`src/rtl/trace_buffer_mem_if.sv`:
```
// Logger <-> trace memory port bundle.
// master = Logger side, slave = memory side.
interface trace_buffer_mem_if #(
  parameter int TRB_WIDTH      = 8,
  parameter int TRB_ADDR_WIDTH = 3
);
  logic                      RW_TURN_O;
  logic                      WRITE_I;
  logic [TRB_ADDR_WIDTH-1:0] WRITE_PTR_I;
  logic [TRB_WIDTH-1:0]      DMEM_I;
  logic [TRB_ADDR_WIDTH-1:0] READ_PTR_I;
  logic [TRB_WIDTH-1:0]      DMEM_O;
  logic                      WRITE_ALLOW_O;
  logic                      READ_ALLOW_O;
  logic [TRB_ADDR_WIDTH-1:0] FILL_O;
  logic                      OVERFLOW_O;

  modport master (
    input  RW_TURN_O, DMEM_O,
    input  WRITE_ALLOW_O, READ_ALLOW_O,
    input  FILL_O, OVERFLOW_O,
    output WRITE_I, WRITE_PTR_I,
    output DMEM_I, READ_PTR_I
  );

  modport slave (
    output RW_TURN_O, DMEM_O,
    output WRITE_ALLOW_O, READ_ALLOW_O,
    output FILL_O, OVERFLOW_O,
    input  WRITE_I, WRITE_PTR_I,
    input  DMEM_I, READ_PTR_I
  );
endinterface

```
`src/rtl/trace_buffer_mem.sv`:
```
// Circular trace memory with alternating write/read turns.
// Pointers belong to the Logger; only flags are derived here.
module trace_buffer_mem #(
  parameter int TRB_WIDTH      = 8,
  parameter int TRB_ADDR_WIDTH = 3
) (
  input  logic CLK_I,
  input  logic RST_NI,
  input  logic CLEAR_I,
  trace_buffer_mem_if.slave bus
);
  localparam int D = 2 ** TRB_ADDR_WIDTH;

  typedef enum logic {
    RD = 1'b0,
    WR = 1'b1
  } turn_e;

  turn_e turn_q, turn_d;

  logic [TRB_WIDTH-1:0]      mem [D];
  logic [TRB_WIDTH-1:0]      dout_q;
  logic                      wa_q, ra_q, ovf_q;
  logic [TRB_ADDR_WIDTH-1:0] fill_q;
  logic [TRB_ADDR_WIDTH-1:0] wp_nx;
  logic                      wr_req, wr_en, wr_rej;

  assign wp_nx  = bus.WRITE_PTR_I + TRB_ADDR_WIDTH'(1);
  assign wr_req = (turn_q == WR) & bus.WRITE_I & ~CLEAR_I;
  assign wr_en  = wr_req & wa_q;
  assign wr_rej = wr_req & ~wa_q;

  always_ff @(posedge CLK_I or negedge RST_NI) begin
    if (!RST_NI) turn_q <= RD;
    else         turn_q <= turn_d;
  end

  always_comb begin
    turn_d = turn_q;
    if (CLEAR_I) begin
      turn_d = RD;
    end else begin
      unique case (turn_q)
        RD: turn_d = WR;
        WR: turn_d = RD;
      endcase
    end
  end

  always_ff @(posedge CLK_I or negedge RST_NI) begin
    if (!RST_NI) begin
      dout_q <= '0;
      wa_q   <= 1'b1;
      ra_q   <= 1'b0;
      fill_q <= '0;
      ovf_q  <= 1'b0;
    end else if (CLEAR_I) begin
      dout_q <= '0;
      wa_q   <= 1'b1;
      ra_q   <= 1'b0;
      fill_q <= '0;
      ovf_q  <= 1'b0;
    end else begin
      if (turn_q == RD) dout_q <= mem[bus.READ_PTR_I];
      // flags lag the pointers by one cycle by design
      wa_q   <= wp_nx != bus.READ_PTR_I;
      ra_q   <= bus.WRITE_PTR_I != bus.READ_PTR_I;
      fill_q <= bus.WRITE_PTR_I - bus.READ_PTR_I;
      if (wr_rej) ovf_q <= 1'b1;
    end
  end

  // storage is never reset so it can map onto block RAM
  always_ff @(posedge CLK_I) begin
    if (wr_en) mem[bus.WRITE_PTR_I] <= bus.DMEM_I;
  end

  assign bus.RW_TURN_O     = turn_q;
  assign bus.DMEM_O        = dout_q;
  assign bus.WRITE_ALLOW_O = wa_q;
  assign bus.READ_ALLOW_O  = ra_q;
  assign bus.FILL_O        = fill_q;
  assign bus.OVERFLOW_O    = ovf_q;
endmodule

```
`src/flat_wrapper.sv`:
```
// flat-port wrapper written by rule: the top's interface ports become plain ports
module trace_buffer_mem_flat 
#(
  parameter int TRB_WIDTH      = 8,
  parameter int TRB_ADDR_WIDTH = 3
)
  (CLK_I, RST_NI, CLEAR_I, bus_RW_TURN_O, bus_DMEM_O, bus_WRITE_ALLOW_O, bus_READ_ALLOW_O, bus_FILL_O, bus_OVERFLOW_O, bus_WRITE_I, bus_WRITE_PTR_I, bus_DMEM_I, bus_READ_PTR_I);
  trace_buffer_mem_if #(.TRB_WIDTH(TRB_WIDTH), .TRB_ADDR_WIDTH(TRB_ADDR_WIDTH)) bus_i ();
  input  logic CLK_I;
  input  logic RST_NI;
  input  logic CLEAR_I;
  output wire logic [$bits(bus_i.RW_TURN_O)-1:0] bus_RW_TURN_O;
  output wire logic [$bits(bus_i.DMEM_O)-1:0] bus_DMEM_O;
  output wire logic [$bits(bus_i.WRITE_ALLOW_O)-1:0] bus_WRITE_ALLOW_O;
  output wire logic [$bits(bus_i.READ_ALLOW_O)-1:0] bus_READ_ALLOW_O;
  output wire logic [$bits(bus_i.FILL_O)-1:0] bus_FILL_O;
  output wire logic [$bits(bus_i.OVERFLOW_O)-1:0] bus_OVERFLOW_O;
  input wire logic [$bits(bus_i.WRITE_I)-1:0] bus_WRITE_I;
  input wire logic [$bits(bus_i.WRITE_PTR_I)-1:0] bus_WRITE_PTR_I;
  input wire logic [$bits(bus_i.DMEM_I)-1:0] bus_DMEM_I;
  input wire logic [$bits(bus_i.READ_PTR_I)-1:0] bus_READ_PTR_I;
  assign bus_RW_TURN_O = bus_i.RW_TURN_O;
  assign bus_DMEM_O = bus_i.DMEM_O;
  assign bus_WRITE_ALLOW_O = bus_i.WRITE_ALLOW_O;
  assign bus_READ_ALLOW_O = bus_i.READ_ALLOW_O;
  assign bus_FILL_O = bus_i.FILL_O;
  assign bus_OVERFLOW_O = bus_i.OVERFLOW_O;
  assign bus_i.WRITE_I = bus_WRITE_I;
  assign bus_i.WRITE_PTR_I = bus_WRITE_PTR_I;
  assign bus_i.DMEM_I = bus_DMEM_I;
  assign bus_i.READ_PTR_I = bus_READ_PTR_I;
  trace_buffer_mem #(.TRB_WIDTH(TRB_WIDTH), .TRB_ADDR_WIDTH(TRB_ADDR_WIDTH)) u_core (.CLK_I(CLK_I), .RST_NI(RST_NI), .CLEAR_I(CLEAR_I), .bus(bus_i));
endmodule
```
`config.mk`:
```
export PLATFORM = asap7
export DESIGN_NAME = trace_buffer_mem_flat
export DESIGN_NICKNAME = d
export VERILOG_FILES = /design/src/rtl/trace_buffer_mem_if.sv /design/src/rtl/trace_buffer_mem.sv /design/src/flat_wrapper.sv
export SDC_FILE = /design/constraint.sdc
export NUM_CORES = 1
export LEC_CHECK = 0
export ABC_AREA = 1
export BUFFER_PORTS_ARGS = -buffer_cell BUFx2_ASAP7_75t_R
export CORE_ASPECT_RATIO = 1.2
export CORE_MARGIN = 1
export CORE_UTILIZATION = 55
export CORNER = BC
export CTS_BUF_LIST = BUFx4_ASAP7_75t_R
export DETAILED_ROUTE_END_ITERATION = 10
export HOLD_SLACK_MARGIN = 2.0
export PLACE_DENSITY = 0.73
export REMOVE_ABC_BUFFERS = 1
export SYNTH_ARGS = -nofsm -noshare
export SYNTH_HDL_FRONTEND = slang
export SYNTH_SLANG_ARGS = --single-unit
```
`constraint.sdc`:
```
# times in ps, capacitances in fF
create_clock -name CLK_I -period 390 [get_ports CLK_I]
set_input_delay 0 -clock CLK_I [delete_from_list [all_inputs] [get_ports CLK_I]]
set_output_delay 0 -clock CLK_I [all_outputs]
set_load 1 [all_outputs]
```
# After elaboration in Yosys (flattened, before gate mapping)
# Memories as Yosys holds them, arrays and structs flattened.
# Index checks and enable logic that the tools add are counted.
# totals
register_bits,15
latch_bits,0
mem_bits_rw,64
rom_bits,0
inputBits,18
out_inout_bits,15
elab_cells,31
mem_count,1
# memory_table
name,words,word_bits,read_ports,rd_clocked_by_memory_dff,write_ports,line_no,source
u_core.mem,8,8,1,0,1,trace_buffer_mem.sv:21,logic [TRB_WIDTH-1:0] mem [D];
# op_classes
addsub,2
multipliers,0
div,0
n_lt_le_gt_ge,0
n_eq_ne,3
n_shift,0
n_mux,11
bitwise_logic,7
reduce_logical,1
# op_table
cell,count
$mux W8,2
$mux W1,7
$ne A3 B3 Y1,2
$and A1 B1 Y1,4
$add A3 B1 Y3 const B,1
$mux W3,1
$not A1 Y1,3
$sub A3 B3 Y3,1
$ne A2 B2 Y1 const B,1
$pmux W1 S2,1
$reduce_bool A2 Y1,1

# Depth between registers and ports, before layout
# logic_depth
word_depth,5
ltp_mapped,7
ltp_nobuf,5

# Worst setup path after synthesis
# Ideal clock, no wire load.
# synth_timing
kind,reg2reg
startpoint,"register u_core.turn_q, in the netlist u_core.bus.RW_TURN_O"
endpoint,memory u_core.mem[3][6]
setup_ps,15.3
t_arrival_ps,164.4
t_required_ps,374.7
path_slack_ps,210.3
stages_incl_launch_ff,7
n_path_buf,1
cell_sequence,DFFASRHQNx1 NOR2x2 NAND3x2 INVx1 BUFx6f AND3x1 NOR2x1
# synth_between
elab_chain_len,5
# synth_rtl
element,line_no,source
"start, declared",trace_buffer_mem.sv:19,"turn_e turn_q, turn_d;"
"start signal, assigned",trace_buffer_mem.sv:35,else turn_q <= turn_d;
$and A1 B1 Y1 (2 in series),trace_buffer_mem.sv:29,assign wr_req = (turn_q == WR) & bus.WRITE_I & ~CLEAR_I;
$and A1 B1 Y1,trace_buffer_mem.sv:30,assign wr_en = wr_req & wa_q;
$mux W1,trace_buffer_mem.sv:75,if (wr_en) mem[bus.WRITE_PTR_I] <= bus.DMEM_I;
$mux W1 (not written as such),trace_buffer_mem.sv:75,
"end, declared",trace_buffer_mem.sv:21,
# Every way passes these cells.

# Final worst setup path
# layout_timing
startpoint,"register u_core.turn_q, in the netlist u_core.bus.RW_TURN_O"
endpoint,memory u_core.mem[0][5]
# The elaborated chain is that of the path after synthesis.

==> out/results.tsv <==
stage	metric	value	unit
timing	Setup TNS	0	ps
clock_network	CTS tree	built	
timing	RSZ-0062 raised after global routing	false	
timing	min Tclk post-route	232	ps
power	Leakage	42.4	nW
floorplan	core area	129	sq um
logic_synthesis	sequential area share after synthesis	34.0	%
final_layout	fin nets	650	
hold_path	hold depth	5	
routing	WL per Instance	1.91	microns
routing	final WL	1390	microns
power	Logic pwr share	29.5	%
placed_design	IO buf count	32	
hold_path	worst hold start	bus_READ_PTR_I[2]	
hold_path	worst hold path type	in -> reg	
worst_setup_path	Worst Path Max Fanout	32	
logic_synthesis	Syn. warnings	1	
timing	final setup vio count	0	
power	Clock power frac	21.6	%
clock_network	H-tree levels	3	
final_layout	fin area	78.6	sq um
global_route	GR Util All Layers	9.91	%
worst_setup_path	Critical Path AT	277	ps
clock_network	Clk pin slew, worst setup/hold paths	18	ps
timing	measured slew at the worst slew-check pin	227	ps
clock_network	Max Buffers Root-to-Sink	2	
worst_setup_path	terminus of the critical flop-to-flop path	u_core.mem[0][5]	
clock_network	clock latency on the worst-skew pair	47	ps
clock_network	total CTS buffers	9	
worst_setup_path	RR Startpoint	u_core.bus.RW_TURN_O	
floorplan	Die Height	14.5	microns
routing	vias	4699	
logic_synthesis	Distinct cells, synth	28	
worst_setup_path	reg2reg setup slack	158	ps
final_layout	filler cell count	708	
routing	DRC errors left	0	
logic_synthesis	Mapped Area	71.6	sq um
routing	TritonRoute pass-1 iters	3	
floorplan	initial core utilization	55.6	%
global_route	total gr overflow	0	
placed_design	DP HPWL	898	microns
routing	wire length on M3	740	microns
power	Net Sw Frac	33.8	%
timing	final period utilization	59.5	%
worst_setup_path	CP Launch Type	register	
hold_path	hold worst-path end	u_core.bus.DMEM_O[3]	
status	status	complete, no violations	
final_layout	commonest non-fill, non-tap cells in the layout	97 x OAI21x1, 95 x INVx1, 81 x BUFx2	
routing	Via density	6.47	
timing	Final Hold Fails	0	
global_route	pin count of the biggest net entering global routing	40	
placed_design	Placer Congestion	0.551	
routing	drt first-iter violations	110	
timing	Fmax achieved	4310	MHz
power	switching power	0.269	mW
final_layout	Area growth syn-to-layout	9.79	%
global_route	vias in the first global route	4556	
power	IR Drop Worst-Case VDD	3.37	mV
power	internal power	0.527	mW
logic_synthesis	area share of the largest cell type after synthesis	26.1	%
clock_network	clk sink count	79	
placed_design	Area after DPL	73.8	sq um
worst_setup_path	Worst EP required	434	ps
worst_setup_path	CP Class	reg -> reg	
final_layout	fraction of layout cells with a size suffix above 1	21.0	%
logic_synthesis	synthesized instance count	565	
worst_setup_path	Reg2Reg Depth	5	
worst_setup_path	CP endpoint kind	register	
final_layout	most common cell after layout, fill and taps aside	OAI21x1	
timing	worst relative slew slack	29.0	%
logic_synthesis	flops & latches, synth	79	
floorplan	# IOs	33	
floorplan	Die X	12.4	microns
timing	Layout Skew	2.84	ps
logic_synthesis	dominant cells by area after synthesis	DFFHQNx1 26%, OAI21x1 16%, NAND3x1 13%	
routing	DRT antenna net count	0	
logic_synthesis	syn_area_per_cell	0.127	sq um
floorplan	Die Area	180	sq um
global_route	first-pass GRT wire length	2220	microns
clock_network	CTS root buf	BUFx4	
power	Sequential Power Share	48.9	%
logic_synthesis	leading area contributor after synthesis	DFFHQNx1	
power	PD cells	10100	nW/um^2
timing	fin. max-slew vios	0	
run	Max Cap Viol	0	
routing	wire length on M2	511	microns
routing	Routed M4 length	100	microns
final_layout	ant diodes	0	
floorplan	FP Rows	46	
==> Yosys cell counts (all sizes together) <==
master and instances:
NAND2 67, OAI21 97, TIEHI 1, DFFHQN 64
AOI21 8, NOR2 50, AOI211 8, FA 1
AO21 16, OA21 2, BUF 42, XOR2 2
AND2 20, INV 99, NAND3 60, NOR3 1
DFFASRHQN 15, AO32 1, XNOR2 2, AND3 9
==> stage by stage <==
step	std cells	setup slack (ps)	hold WS, ps	power, mW	util (%)
final	726	158	4.36	0.796	61.1
after global routing	726	151	3.11	0.820	61.1
after CTS	726	161	2.61	0.798	61.1
after detailed placement	663	156	6.64	0.623	57.3
after global placement	663	160	6.36	0.620	57.3
after floorplan	537	170	-25.8	0.578	-
==> kinds of logic after synthesis <==
| kind of cell | count (synthesis) | synth area share, % |
|---|---|---|
| simple gates | 207 | 32.1 |
| buf+inv | 141 | 11.2 |
| compound gates | 132 | 21.5 |
| flops | 79 | 34.0 |
| xor+xnor | 4 | 0.896 |
| fa+ha+maj | 1 | 0.285 |
| other cells | 1 | 0.0611 |
==> per-layer routing <==
layer	up-vias	GRT usage (%)	share of wire, %
M4	24	1.47	7.2
M6	0	0	0
M2	2595	21.6	37
M3	199	21.5	53
M7	-	0	0
M1	1881	-	-
M5	0	3.15	2.5
==> critical path, cell delays in order (launching register included) <==
cell and delay (ps):
DFFASRHQNx1 54, NOR2x2 31, NAND3x2 25, NOR2x2 67
NAND3x1 31, NAND2x1 9
==> power groups by stage <==
| stage | clock, mW | sequential [mW] | combinational, mW |
|---|---|---|---|
| 2_1_floorplan | 0 | 0.397 | 0.181 |
| 3_3_place_gp | 0 | 0.399 | 0.221 |
| 3_5_place_dp | 0 | 0.400 | 0.223 |
| 4_1_cts | 0.173 | 0.390 | 0.236 |
| 5_1_grt | 0.182 | 0.392 | 0.247 |
| 6_report | 0.172 | 0.389 | 0.235 |
==> flip-flops by register name (all words and copies together) (netlist names) <==
signal,flops
u_core.bus.RW_TURN_O,1
u_core.bus.READ_ALLOW_O,1
u_core.bus.OVERFLOW_O,1
u_core.bus.DMEM_O,8
u_core.bus.WRITE_ALLOW_O,1
u_core.mem,64
u_core.bus.FILL_O,3
==> worst max path at each step <==
stage | startpoint | slack [ps] | endpoint
after detailed placement | u_core.bus.RW_TURN_O | 156 | u_core.mem[6][1]
after global routing | u_core.bus.RW_TURN_O | 151 | u_core.mem[0][5]
after global placement | u_core.bus.RW_TURN_O | 160 | u_core.mem[6][7]
final | u_core.bus.RW_TURN_O | 158 | u_core.mem[0][5]
after CTS | u_core.bus.RW_TURN_O | 161 | u_core.mem[0][5]
after floorplan | u_core.bus.RW_TURN_O | 170 | u_core.mem[0][0]
==> repair_timing <==
action                                 in CTS  in global routing
endpoints found under the hold margin      94                  0
setup buffers                               0                  0
hold buffers                               49                  0
resized for setup                           0                  0
==> area by class of cell <==
class | instances | area (sq um) | area share [%]
Multi-Input combinational cell | 344 | 39.2 | 49.8
Sequential cell | 79 | 24.3 | 31.0
Timing Repair Buffer | 83 | 6.08 | 7.73
Inverter | 99 | 4.39 | 5.58
Tap cell | 92 | 2.68 | 3.41
Clock buffer | 11 | 1.12 | 1.43
Tie cell | 15 | 0.656 | 0.834
Clock inverter | 3 | 0.175 | 0.222
Power figures use the tool's default switching activity.
